<file path="src/rtl/alu_scheduler.sv">
// alu_scheduler: shares one combinational ADDU/SUBU datapath among NREQ
// requesters. Flow: IDLE (grant) -> EXEC (datapath enabled) -> RESP
// (hold the response until it is accepted).
// Optional feature: define ALU_SCHED_RR_EN for round-robin arbitration.
// When it is not defined, the lowest index wins and no pointer is built.
module alu_scheduler #(
  parameter int NREQ  = 4,
  parameter int WIDTH = 64,
  parameter int IDW   = $clog2(NREQ)
) (
  input  logic                  clk,
  input  logic                  reset_n,
  input  logic [NREQ-1:0]       req_valid,
  output logic [NREQ-1:0]       req_ready,
  input  logic [NREQ-1:0]       req_instr,
  input  logic [NREQ*WIDTH-1:0] req_op1,
  input  logic [NREQ*WIDTH-1:0] req_op2,
  output logic                  alu_reset,
  output logic                  alu_enable,
  output logic                  alu_instr,
  output logic [WIDTH-1:0]      alu_op1,
  output logic [WIDTH-1:0]      alu_op2,
  input  logic [WIDTH-1:0]      alu_result,
  input  logic                  alu_carryout,
  output logic                  rsp_valid,
  input  logic                  rsp_ready,
  output logic [IDW-1:0]        rsp_id,
  output logic [WIDTH-1:0]      rsp_result,
  output logic                  rsp_carry
);

  typedef enum logic [1:0] {IDLE, EXEC, RESP} state_t;

  state_t           state, state_nxt;
  logic             found;
  logic [IDW-1:0]   gnt_id;
  logic             grant;
  logic             alu_rst_q;
  logic             instr_q;
  logic [WIDTH-1:0] op1_q, op2_q;
  logic [IDW-1:0]   id_q;
  logic [WIDTH-1:0] res_q;
  logic             carry_q;

`ifdef ALU_SCHED_RR_EN
  logic [IDW-1:0] ptr;
  logic [IDW-1:0] idx;

  // Round-robin pick: the first valid requester at or after ptr, wrapping.
  always_comb begin
    found  = 1'b0;
    gnt_id = '0;
    idx    = '0;
    for (int k = 0; k < NREQ; k++) begin
      idx = IDW'((int'(ptr) + k) % NREQ);
      if (!found && req_valid[idx]) begin
        found  = 1'b1;
        gnt_id = idx;
      end
    end
  end

  // After each grant, the pointer moves to the slot just past the winner.
  always_ff @(posedge clk or negedge reset_n) begin
    if (!reset_n)
      ptr <= '0;
    else if (grant)
      ptr <= (gnt_id == IDW'(NREQ-1)) ? '0 : gnt_id + 1'b1;
  end
`else
  // Fixed-priority pick: scanning downward leaves the lowest valid index.
  always_comb begin
    found  = 1'b0;
    gnt_id = '0;
    for (int k = NREQ-1; k >= 0; k--) begin
      if (req_valid[k]) begin
        found  = 1'b1;
        gnt_id = IDW'(k);
      end
    end
  end
`endif

  // A grant needs IDLE and a datapath that is already out of reset. As a
  // result, req_ready stays low while reset_n is low.
  assign grant = (state == IDLE) && found && !alu_rst_q;

  // Drive the one-hot accept to the winner only.
  always_comb begin
    req_ready = '0;
    if (grant) req_ready[gnt_id] = 1'b1;
  end

  // State register.
  always_ff @(posedge clk or negedge reset_n) begin
    if (!reset_n) state <= IDLE;
    else          state <= state_nxt;
  end

  // Next-state logic. EXEC always lasts exactly one cycle.
  always_comb begin
    state_nxt = state;
    case (state)
      IDLE:    if (grant)     state_nxt = EXEC;
      EXEC:                   state_nxt = RESP;
      RESP:    if (rsp_ready) state_nxt = IDLE;
      default:                state_nxt = IDLE;
    endcase
  end

  // Datapath reset is held through reset and drops on the first edge after
  // release. Nothing sets it again.
  always_ff @(posedge clk or negedge reset_n) begin
    if (!reset_n) alu_rst_q <= 1'b1;
    else          alu_rst_q <= 1'b0;
  end

  // Capture the winner's request at grant time. The datapath outputs are
  // captured at the end of EXEC. Both sets of registers hold their values
  // otherwise.
  always_ff @(posedge clk or negedge reset_n) begin
    if (!reset_n) begin
      instr_q <= 1'b0;
      op1_q   <= '0;
      op2_q   <= '0;
      id_q    <= '0;
      res_q   <= '0;
      carry_q <= 1'b0;
    end else begin
      if (grant) begin
        instr_q <= req_instr[gnt_id];
        op1_q   <= req_op1[gnt_id*WIDTH +: WIDTH];
        op2_q   <= req_op2[gnt_id*WIDTH +: WIDTH];
        id_q    <= gnt_id;
      end
      if (state == EXEC) begin
        res_q   <= alu_result;
        carry_q <= alu_carryout;
      end
    end
  end

  assign alu_reset  = alu_rst_q;
  assign alu_enable = (state == EXEC);
  assign alu_instr  = instr_q;
  assign alu_op1    = op1_q;
  assign alu_op2    = op2_q;
  assign rsp_valid  = (state == RESP);
  assign rsp_id     = id_q;
  assign rsp_result = res_q;
  assign rsp_carry  = carry_q;

endmodule

</file>
<file path="config.mk">
export PLATFORM = asap7
export DESIGN_NAME = alu_scheduler
export DESIGN_NICKNAME = d
export VERILOG_FILES = /design/src/rtl/alu_scheduler.sv
export SDC_FILE = /design/constraint.sdc
export NUM_CORES = 1
export LEC_CHECK = 0
export BUFFER_PORTS_ARGS = -buffer_cell BUFx2_ASAP7_75t_R
export CAP_MARGIN = 25
export CORE_AREA = 1.2 1.2 25.8 26
export CORNER = BC
export CTS_CLUSTER_DIAMETER = 40
export DETAILED_ROUTE_END_ITERATION = 7
export DIE_AREA = 0 0 27 27.2
export GPL_ROUTABILITY_DRIVEN = 1
export PLACE_DENSITY = 0.72
export SYNTH_ARGS = -nofsm -noshare
export SYNTH_HDL_FRONTEND = slang
export SYNTH_SLANG_ARGS = --single-unit
</file>
<file path="constraint.sdc">
# times in ps, capacitances in fF
create_clock -name clk -period 210 [get_ports clk]
set_input_delay 10.5 -clock clk [delete_from_list [all_inputs] [get_ports clk]]
set_output_delay 10.5 -clock clk [all_outputs]
set_load 2 [all_outputs]
</file>
==> results of run 1 <==
[layer usage]
metal / routed length, microns / vias up
M2: 2737 / 13690
M3: 4771 / 3838
M4: 2081 / 589
M1: - / 9363
M5: 669 / 14
M7: 2 / -
M6: 10 / 2
[cell families after synthesis]
logic type,Yosys count,synth area share
other,2,0.0004355
and+or+nand+nor,465,0.2030
DFF,199,0.3756
buffers and inverters,376,0.1085
AOI/OAI and AO/OA,458,0.3124
[through the flow]
step           hold WS (ps)  utilization  instance area (sq um)  setup TNS [ps]  instances
2_1_floorplan        -15.29            -                  209.5               0       1698
3_3_place_gp          22.78       0.4450                  268.1               0       2566
3_5_place_dp          25.58       0.4450                  268.1               0       2566
4_1_cts              -29.32       0.5227                  314.9               0       3117
5_1_grt              -1.378       0.5972                  359.7          -2.172       3725
6_report              2.640       0.5972                  359.7               0       3725
[worst min-delay path, cell delays in order]
cell and delay, ps:
BUFx2 11, BUFx2 13, AND2x2 13, AO221x1 16, OA22x2 18
[path summary, 6_finish.rpt]
check,to,slack [ps],cells after the start
worst min register to register,alu_op2[28]$_DFFE_PN0P_,49,2
min in group asynchronous,alu_op1[19]$_DFFE_PN0P_,10,5
worst min-delay path,alu_op1[0]$_DFFE_PN0P_,3,5
worst max-delay path,alu_op2[3]$_DFFE_PN0P_,6,7
max in group asynchronous,alu_reset$_DFF_PN1_,117,5
worst max register to register,alu_op2[3]$_DFFE_PN0P_,6,7
[cell usage after synthesis]
cell type      n
NOR2x2         1
BUFx3         14
AO221x1      256
AND3x1       260
OA211x2        1
INVx2          1
OA22x2       128
NOR2x1        67
AOI211x1       1
AND2x2       131
AND4x1         3
TIEHIx1        1
BUFx6f         1
AO21x1        68
OR3x1          1
DFFASRHQNx1  199
OR2x2          2
BUFx4f         1
TIELOx1        1
INVx1        203
OAI21x1        2
AOI22x1        2
BUFx2        156
[power groups by stage]
stage	combinational, mW	sequential (mW)	clock (mW)
CTS	4.71	2.83	1.56
detailed placement	4.13	2.86	0
global route	5.54	2.88	1.60
floorplan	2.67	2.83	0
finish	5.38	2.86	1.55
global placement	4.09	2.85	0
[layout by cell type, fill, tap and decap left out, drive strengths merged, types with 3 or more instances in the layout]
cell type  synthesis  routed
AO221            256     256
TIEHI              1     199
AND3             260     260
BUF              172    2001
DFFASRHQN        199     199
NOR2              68      68
INV              204     210
AND4               3       3
OA22             128     128
CKINVDC            0       9
AO21              68      68
AND2             131     132
[sequential cells by signal, indices dropped and copies added, names as in the netlist]
register and count:
alu_reset 1, alu_instr 1, rsp_result 64, alu_op2 64, rsp_carry 1, alu_op1 64, rsp_id 2, state 2
[cell type report]
cell class / instances / area share
multi-input combinational: 924 / 0.2890
inverter: 204 / 0.02501
tie: 200 / 0.02432
sequential: 199 / 0.2097
tap: 182 / 0.01475
timing repair buffer: 1984 / 0.4123
clock buffer: 17 / 0.01475
clock inverter: 15 / 0.01013
[what timing repair did]
action / CTS / global route
endpoints found under the hold margin: 244 / 195
pin swaps: 1 / 2
setup buffers: 0 / 3
hold buffers: 520 / 604
gates cloned: 0 / 2
setup endpoints to repair: 2 / 93
resized for setup: 2 / 4
==> reports/results.txt, run 1 <==
Initial DRC count: 1148
Antenna diodes: 0
Number of global-route vias before repair: 21800
Area leader, netlist: DFFASRHQNx1
Layout Skew: 3.065 ps
CP max stage cell: DFFASRHQNx1
CTS tree: done
Layout area overhead: 79.09%
Sink Count: 199
Largest net degree at the start of global routing: 94
Row Count: 91
1st-pass router iterations: 5
M2 Resource Use GR: 0.2773
Part of the power in registers: 0.292
Post-placement setup slack: 7.371 ps
DRC Markers: 0
Global-route wire length before repair: 12540 microns
Drt total wl: 10270 microns
Relative slew slack: 0.4530
Final GP Congestion: 0.6110
Buffer and inverter count on the worst path: 3
Critical path origin: alu_reset$_DFF_PN1_
Die area: 734.4 sq um
GR Util All Layers: 0.1370
Switching power: 3.629 mW
Crit. End Element: register
CTS buffer count: 17
IO Port Bufs: 790
Synth top area cells: DFFASRHQNx1 (38%), AO221x1 (19%), AND3x1 (11%)
Mapped Cells: 1500
CP Max Fanout: 46
Share of cells above drive strength 1: 0.6449
Warnings from Yosys: 1
Slew Limit Fails: 0
Worst skew pair latency: 61 ps
Worst-Margin Slew: 175.0 ps
Clock slew at reported path FFs: 15 ps
CP delay by family, top: compound AO/OA/AOI/OAI gates
IO Count: 791
Routed wire length per instance: 2.758 microns
Comb pwr share: 0.549
Final setup vio count: 0
Worst VDD drop: 0.009890 V
Clk root buf: BUFx8
Post-DRT Antenna Nets: 0
Fill cells: 2303
R2R Path Start: alu_reset$_DFF_PN1_
Syn Std Cell Area: 200.9 sq um
Required @ worst endpoint: 269 ps
Crit-path max cell delay: 45 ps
Fin crit share: 0.9698
GR M3 Demand/Resource: 0.2660
Unrepaired setup endpoints after global routing: yes
DP HPWL: 6379 microns
Sequential fraction of the synthesis area: 0.3756
Critical Path AT: 263 ps
Max Fclk: 4910 MHz
Final count of hold timing violations: 0
WS Path Type: register to register
Startpoint Class: register
Area share of the largest cell type after synthesis: 0.3756
Final min period: 203.7 ps
H-tree depth: 4
Clock tree buffer depth: 2
Sw Share: 0.3705
DR vias/cell: 7.382
Synthesized flop and latch total: 199
Power share of the clock group: 0.158
Busiest metal layer after global routing: M2
Max-capacitance violation count: 0
GR Util M4: 0.07883
Post-Syn Area per Cell: 0.1339 sq um
Reg area: 75.44 sq um
Cell Pwr Density: 27230 nW/um^2
Die X: 27 microns
Int Power: 6.164 mW
Initial core utilization: 0.3334
Yosys cell types: 23
Leak: 188.3 nW
Nets: 4118
Multi-input logic area: 103.9 sq um
Hold Crit Class: input port to register
Die height: 27.20 microns
Setup slack after layout: 6.348 ps
Core ar.: 602.4 sq um
Global route overflow: 0
Pwr Total: 9.793 mW
Status: completed
Total number of vias: 27500
CP cell instances: AND3x4 > OAI21x1 > BUFx3 > BUFx16f > AO221x1 > OA22x2 > BUFx2
Worst hold start: req_op1[0]
Note: power is estimated with default switching activity, not from simulation.
==> inputs of run 2 (changes only) <==
--- a/config.mk
+++ b/config.mk
@@ -7,13 +7,13 @@
 export LEC_CHECK = 0
 export BUFFER_PORTS_ARGS = -buffer_cell BUFx2_ASAP7_75t_R
 export CAP_MARGIN = 25
-export CORE_AREA = 1.2 1.2 25.8 26
+export CORE_AREA = 1.2 1.2 26 26.2
 export CORNER = BC
 export CTS_CLUSTER_DIAMETER = 40
 export DETAILED_ROUTE_END_ITERATION = 7
-export DIE_AREA = 0 0 27 27.2
+export DIE_AREA = 0 0 27.2 27.4
 export GPL_ROUTABILITY_DRIVEN = 1
-export PLACE_DENSITY = 0.72
+export PLACE_DENSITY = 0.71
 export SYNTH_ARGS = -nofsm -noshare
 export SYNTH_HDL_FRONTEND = slang
 export SYNTH_SLANG_ARGS = --single-unit
==> run 2 against run 1 <==
Compared with the run above: the run now ends with negative hold slack, negative setup slack unresolved; via count is 0.39% higher; routed wire length is 0.85% lower; first-iteration DRC count is 8.1% lower; utilization is 0.27 points lower.
==> reports/results.txt, run 2 (same netlist as run 1, synthesis figures left out) <==
Hold Crit Class: input port to register (unchanged)
Critical Path AT: 273 ps (was 263 ps)
Die X: 27.20 microns (was 27 microns)
Worst skew pair latency: 81 ps (was 61 ps)
Fill cells: 2398 (was 2303)
Max-capacitance violation count: 0 (unchanged)
Commonest non-fill, non-tap cell in the layout: BUFx2 (unchanged)
Commonest cells after routing, fill and taps aside: BUFx2 (1927), AND3x1 (259), AO221x1 (256) (was BUFx2 (1910), AND3x1 (259), AO221x1 (256))
Wire length on M2: 2728 microns (was 2737 microns)
Worst reg2reg setup slack: -7 ps (was 6 ps)
Final min period: 217.5 ps (was 203.7 ps)
Hold depth: 5 (unchanged)
Max Fclk: 4598 MHz (was 4910 MHz)
Die area: 745.3 sq um (was 734.4 sq um)
Largest net degree at the start of global routing: 119 (was 94)
Antenna diodes: 0 (unchanged)
Status: finished with violations (was completed)
Worst hold start: req_op1[160] (was req_op1[0])
Failing checks: negative hold slack, negative setup slack
GR Util All Layers: 0.1329 (was 0.1370)
DR vias/cell: 7.309 (was 7.382)
M3 routed WL: 4872 microns (was 4771 microns)
Layout Skew: 24.95 ps (was 3.065 ps)
CP max stage cell: DFFASRHQNx1 (unchanged)
Startpoint Class: register (unchanged)
Worst Hold End: alu_op1[32]$_DFFE_PN0P_ (was alu_op1[0]$_DFFE_PN0P_)
IO Count: 791 (unchanged)
Finished Core Util: 0.5945 (was 0.5972)
CP cell instances: AND3x4 > OAI21x1 > BUFx3 > BUFx24 > AO221x1 > BUFx3 > OA22x2 (was AND3x4 > OAI21x1 > BUFx3 > BUFx16f > AO221x1 > OA22x2 > BUFx2)
Unrepaired setup endpoints after global routing: yes (unchanged)
Hold WS: -21.32 ps (was 2.640 ps)
R2R Path Start: state[1]$_DFFE_PN0P_ (was alu_reset$_DFF_PN1_)
Clock tree buffer depth: 2 (unchanged)
Post-placement setup slack: 15.74 ps (was 7.371 ps)
Final instance area: 365.2 sq um (was 359.7 sq um)
Clock slew at reported path FFs: 14 ps (was 15 ps)
Pwr Total: 9.977 mW (was 9.793 mW)
H-tree depth: 4 (unchanged)
Final setup vio count: 23 (was 0)
Crit. End Element: register (unchanged)
Slew Limit Fails: 0 (unchanged)
Final count of hold timing violations: 94 (was 0)
Most used cell, CP: BUFx3
CTS buffer count: 17 (unchanged)
Cell Pwr Density: 27320 nW/um^2 (was 27230 nW/um^2)
Share of cells above drive strength 1: 0.6499 (was 0.6449)
IO Port Bufs: 790 (unchanged)
CTS tree: done (unchanged)
Post-DRT Antenna Nets: 0 (unchanged)
Fin crit share: 1.036 (was 0.9698)
Worst r2r path cells: 7 (unchanged)
Setup Total Neg Slack: -70.81 ps (was 0 ps)
CP Max Fanout: 28 (was 46)
DP HPWL: 6317 microns (was 6379 microns)
Nets: 4168 (was 4118)
M4 Wirelength: 2003 microns (was 2081 microns)
Routed wire length per instance: 2.697 microns (was 2.758 microns)
DRC Markers: 0 (unchanged)
Total placed instance area: 268.2 sq um (was 268.1 sq um)
Clk root buf: BUFx8 (unchanged)
Required @ worst endpoint: 265 ps (was 269 ps)
Layout area overhead: 81.83% (was 79.09%)
Die height: 27.40 microns (was 27.20 microns)
Leak: 193.4 nW (was 188.3 nW)
Initial DRC count: 1055 (was 1148)
Worst-Margin Slew: 212.4 ps (was 175.0 ps)
Row Count: 92 (was 91)
Setup slack after layout: -7.498 ps (was 6.348 ps)
Global-route wire length before repair: 12410 microns (was 12540 microns)
Sink Count: 199 (unchanged)
Crit-path max cell delay: 45 ps (about the same)
Reg-to-reg endpoint: alu_op2[46]$_DFFE_PN0P_ (was alu_op2[3]$_DFFE_PN0P_)
1st-pass router iterations: 5 (unchanged)
Final GP Congestion: 0.6084 (was 0.6110)
Worst VDD drop: 0.008541 V (was 0.009890 V)
Relative slew slack: 0.3361 (was 0.4530)
Total number of vias: 27610 (was 27500)
Global route overflow: 0 (unchanged)
Drt total wl: 10190 microns (was 10270 microns)
Core ar.: 614.3 sq um (was 602.4 sq um)
Number of global-route vias before repair: 21550 (was 21800)
WS Path Type: register to register (unchanged)
Initial core utilization: 0.3269 (was 0.3334)
## run 2: cell types whose count changed in the layout (fill, tap and decap cells not counted), moves of 4 or more
| cell | before | now |
|---|---|---|
| BUFx6f | 34 | 25 |
| BUFx2 | 1910 | 1927 |
| BUFx4 | 1 | 5 |
| BUFx12f | 0 | 5 |
| CKINVDCx6p67 | 2 | 7 |
| BUFx3 | 36 | 68 |
## run 2: cell type report
type | count | area, sq um | area share
sequential | 199 | 75.44 | 0.2066
timing repair buffer | 2035 | 153.6 | 0.4207
multi-input combinational | 923 | 103.8 | 0.2841
clock buffer | 19 | 5.774 | 0.01581
tap | 184 | 5.365 | 0.01469
tie | 200 | 8.748 | 0.02395
inverter | 204 | 9.010 | 0.02467
clock inverter | 13 | 3.470 | 0.009501
## run 2: repair_timing
item                                   4_1_cts  5_1_grt
pin swaps                                    0        7
endpoints found under the hold margin      338      209
setup buffers                                0       29
hold buffers                               521      631
setup endpoints to repair                    3       75
gates cloned                                 0        5
resized for setup                            5       18
## run 2: worst max-delay path by stage
stage	cells after the start	end	startpoint	slack [ps]
2_1_floorplan	7	alu_op1[0]$_DFFE_PN0P_	state[1]$_DFFE_PN0P_	24
3_3_place_gp	6	alu_op1[51]$_DFFE_PN0P_	alu_reset$_DFF_PN1_	18
3_5_place_dp	6	alu_op1[52]$_DFFE_PN0P_	alu_reset$_DFF_PN1_	16
4_1_cts	4	alu_enable	state[1]$_DFFE_PN0P_	1
5_1_grt	4	req_ready[3]	state[0]$_DFFE_PN0P_	-7
6_report	7	alu_op2[46]$_DFFE_PN0P_	state[1]$_DFFE_PN0P_	-7
## run 2: metal layers
layer,vias to the layer above,global-route usage,part of all wire
M1,9462,-,-
M2,13830,0.2655,0.27
M3,3769,0.2605,0.48
M4,545,0.07984,0.20
M5,2,0.04855,0.057
M6,0,0,0
M7,-,0,0
## run 2: through the flow
stage / hold WS [ps] / instances
after CTS: -25.73 / 3118
after global routing: -19.11 / 3777
after detailed placement: 25.75 / 2565
after floorplan: -15.29 / 1698
after global placement: 25.67 / 2565
final: -21.32 / 3777
## run 2: power by group
| group | internal, mW | leakage [nW] | switching, mW | total [mW] |
|---|---|---|---|---|
| combinational | 2.97 | 162 | 2.54 | 5.52 |
| sequential | 2.51 | 23.8 | 0.347 | 2.85 |
| clock | 0.889 | 7.21 | 0.715 | 1.60 |
## run 2: critical path, delay by kind of cell (launching register included)
| family | cells | cell delay [ps] |
|---|---|---|
| buffers and inverters | 3 | 52 |
| AOI/OAI and AO/OA | 3 | 60 |
| DFF | 1 | 45 |
| and+or+nand+nor | 1 | 24 |
==> inputs of run 3 (changes only) <==
--- a/config.mk
+++ b/config.mk
@@ -7,13 +7,13 @@
 export LEC_CHECK = 0
 export BUFFER_PORTS_ARGS = -buffer_cell BUFx2_ASAP7_75t_R
 export CAP_MARGIN = 25
-export CORE_AREA = 1.2 1.2 26 26.2
+export CORE_AREA = 1.2 1.2 26.3 26.5
 export CORNER = BC
 export CTS_CLUSTER_DIAMETER = 40
 export DETAILED_ROUTE_END_ITERATION = 7
-export DIE_AREA = 0 0 27.2 27.4
+export DIE_AREA = 0 0 27.5 27.7
 export GPL_ROUTABILITY_DRIVEN = 1
-export PLACE_DENSITY = 0.71
+export PLACE_DENSITY = 0.7
 export SYNTH_ARGS = -nofsm -noshare
 export SYNTH_HDL_FRONTEND = slang
 export SYNTH_SLANG_ARGS = --single-unit
==> run 3 against run 2 <==
Compared with the run above: the run now ends clean; combinational power about the same; fmax increased by 3.9%; count of clock-buffer cells in the layout did not move; via count is 1.2% lower; power is 0.94% lower; non-clock buffer count down 37; critical path depth is 4 lower; cell count decreased by 0.90%; clock skew down 20 ps.
==> reports/results.txt, run 3 (same netlist as run 1, synthesis figures left out) <==
Hold Crit Class: input port to register (unchanged)
Fin crit share: 0.9970 (was 1.036)
Leak: 189.7 nW (was 193.4 nW)
Number of global-route vias before repair: 21540 (was 21550)
Initial DRC count: 954 (was 1055)
Pwr Total: 9.883 mW (was 9.977 mW)
Initial core utilization: 0.3192 (was 0.3269)
Worst Hold End: alu_op2[28]$_DFFE_PN0P_ (was alu_op1[32]$_DFFE_PN0P_)
Commonest non-fill, non-tap cell in the layout: BUFx2 (unchanged)
Die X: 27.50 microns (was 27.20 microns)
R2R Path Start: state[0]$_DFFE_PN0P_ (was state[1]$_DFFE_PN0P_)
Largest net degree at the start of global routing: 84 (was 119)
DR vias/cell: 7.283 (was 7.309)
Commonest cells after routing, fill and taps aside: BUFx2 (1913), AND3x1 (259), AO221x1 (256) (was BUFx2 (1927), AND3x1 (259), AO221x1 (256))
Layout area overhead: 79.91% (was 81.83%)
CTS tree: done (unchanged)
Die area: 761.8 sq um (was 745.3 sq um)
GR Util All Layers: 0.1330 (was 0.1329)
Critical Path AT: 199 ps (was 273 ps)
Crit-path max cell delay: 46 ps (was 45 ps)
CTS buffer count: 17 (unchanged)
Row Count: 93 (was 92)
Routed wire length per instance: 2.710 microns (was 2.697 microns)
IO Port Bufs: 790 (unchanged)
CP max stage cell: DFFASRHQNx1 (unchanged)
Core ar.: 629.2 sq um (was 614.3 sq um)
DRC Markers: 0 (unchanged)
Die height: 27.70 microns (was 27.40 microns)
Crit. End Element: output pin (was register)
Sink Count: 199 (unchanged)
Clock tree buffer depth: 2 (unchanged)
Startpoint Class: register (unchanged)
Max-capacitance violation count: 0 (unchanged)
Slew Limit Fails: 0 (unchanged)
Layout Skew: 5.195 ps (was 24.95 ps)
Status: completed (was finished with violations)
Hold depth: 5 (unchanged)
1st-pass router iterations: 5 (unchanged)
CP Max Fanout: 20 (was 28)
Nets: 4132 (was 4168)
CP delay by family, top: buffers and inverters (was compound AO/OA/AOI/OAI gates)
Relative slew slack: 0.3267 (was 0.3361)
Required @ worst endpoint: 200 ps (was 265 ps)
Antenna diodes: 0 (unchanged)
Final GP Congestion: 0.6186 (was 0.6084)
Post-DRT Antenna Nets: 0 (unchanged)
Final setup vio count: 0 (was 23)
Hold WS: 2.928 ps (was -21.32 ps)
Unrepaired setup endpoints after global routing: yes (unchanged)
Finished Core Util: 0.5744 (was 0.5945)
CP cell instances: BUFx3 > AND2x6 > BUFx6f (was AND3x4 > OAI21x1 > BUFx3 > BUFx24 > AO221x1 > BUFx3 > OA22x2)
Worst hold start: req_op2[28] (was req_op1[160])
Reg-to-reg endpoint: alu_op2[26]$_DFFE_PN0P_ (was alu_op2[46]$_DFFE_PN0P_)
Clock slew at reported path FFs: 13 ps (was 14 ps)
Global-route wire length before repair: 12690 microns (was 12410 microns)
H-tree depth: 4 (unchanged)
Drt total wl: 10140 microns (was 10190 microns)
Clk root buf: BUFx8 (unchanged)
Global route overflow: 0 (unchanged)
Worst-Margin Slew: 215.5 ps (was 212.4 ps)
Worst r2r path cells: 7 (unchanged)
Worst VDD drop: 0.008591 V (was 0.008541 V)
Worst reg2reg setup slack: 6 ps (was -7 ps)
IO Count: 791 (unchanged)
Final min period: 209.4 ps (was 217.5 ps)
Fill cells: 2502 (was 2398)
Share of cells above drive strength 1: 0.6466 (was 0.6499)
DP HPWL: 6499 microns (was 6317 microns)
WS Path Type: register to output pin (was register to register)
Final count of hold timing violations: 0 (was 94)
Buffer and inverter count on the worst path: 2 (was 3)
Cell Pwr Density: 27350 nW/um^2 (was 27320 nW/um^2)
Max Fclk: 4776 MHz (was 4598 MHz)
Total number of vias: 27260 (was 27610)
Worst skew pair latency: 62 ps (was 81 ps)
run 3: cell count changes in the layout (fill, tap and decap cells not counted), sizes merged:
| cell | previous run | this run |
|---|---|---|
| INV | 208 | 209 |
| AND2 | 131 | 132 |
| CKINVDC | 9 | 8 |
| BUF | 2054 | 2017 |
run 3: area by class of cell:
type,count,area [sq um],share of cell area
inverter,204,9.083,0.02514
tie,200,8.748,0.02421
clock buffer,19,5.555,0.01537
multi-input combinational,924,103.9,0.2876
clock inverter,13,3.135,0.008675
tap,186,5.424,0.01501
sequential,199,75.44,0.2088
timing repair buffer,1998,150.0,0.4152
run 3: worst max path at each step:
stage | from | cells past startpoint | end | slack, ps
floorplan | state[1]$_DFFE_PN0P_ | 7 | alu_op1[0]$_DFFE_PN0P_ | 24
global placement | alu_reset$_DFF_PN1_ | 6 | alu_op1[4]$_DFFE_PN0P_ | 9
detailed placement | state[1]$_DFFE_PN0P_ | 6 | alu_op2[61]$_DFFE_PN0P_ | 9
CTS | state[1]$_DFFE_PN0P_ | 3 | alu_enable | 0.1
global route | state[1]$_DFFE_PN0P_ | 3 | alu_enable | -1
finish | state[1]$_DFFE_PN0P_ | 3 | alu_enable | 0.6
run 3: report_power, final:
group | leakage (nW) | internal (mW) | switching [mW]
registers | 23.8 | 2.51 | 0.340
logic | 159 | 2.96 | 2.54
clock network | 6.83 | 0.826 | 0.700
run 3: tightest hold or removal path: stages:
cell     delay [ps]
BUFx2            10
BUFx2            13
AO221x1          19
OA22x2           17
BUFx2            13
run 3: per-stage QoR:
stage	setup slack (ps)	TNS (ps)	area (sq um)	instances
global placement	9.192	0	269.8	2581
global route	-1.447	-1.487	361.4	3743
finish	0.6396	0	361.4	3743
detailed placement	8.927	0	269.8	2581
floorplan	23.83	0	209.5	1698
CTS	0.1455	0	316.8	3137
run 3: metal layers:
metal	track usage	up-vias	share of wire	routed length, microns
M3	0.2578	3657	0.47	4761
M1	-	9391	-	-
M4	0.07572	610	0.19	1974
M2	0.2761	13590	0.28	2807
M5	0.04505	13	0.058	589
M7	0	-	0.00039	4
M6	0	3	0.00049	5
run 3: timing repair:
item / CTS / global route
hold buffers: 525 / 601
setup endpoints to repair: 3 / 64
hold endpoints to repair: 300 / 196
gates resized for setup: 5 / 10
pin swaps: 1 / 1
setup buffers: 0 / 3
gates cloned: 0 / 2
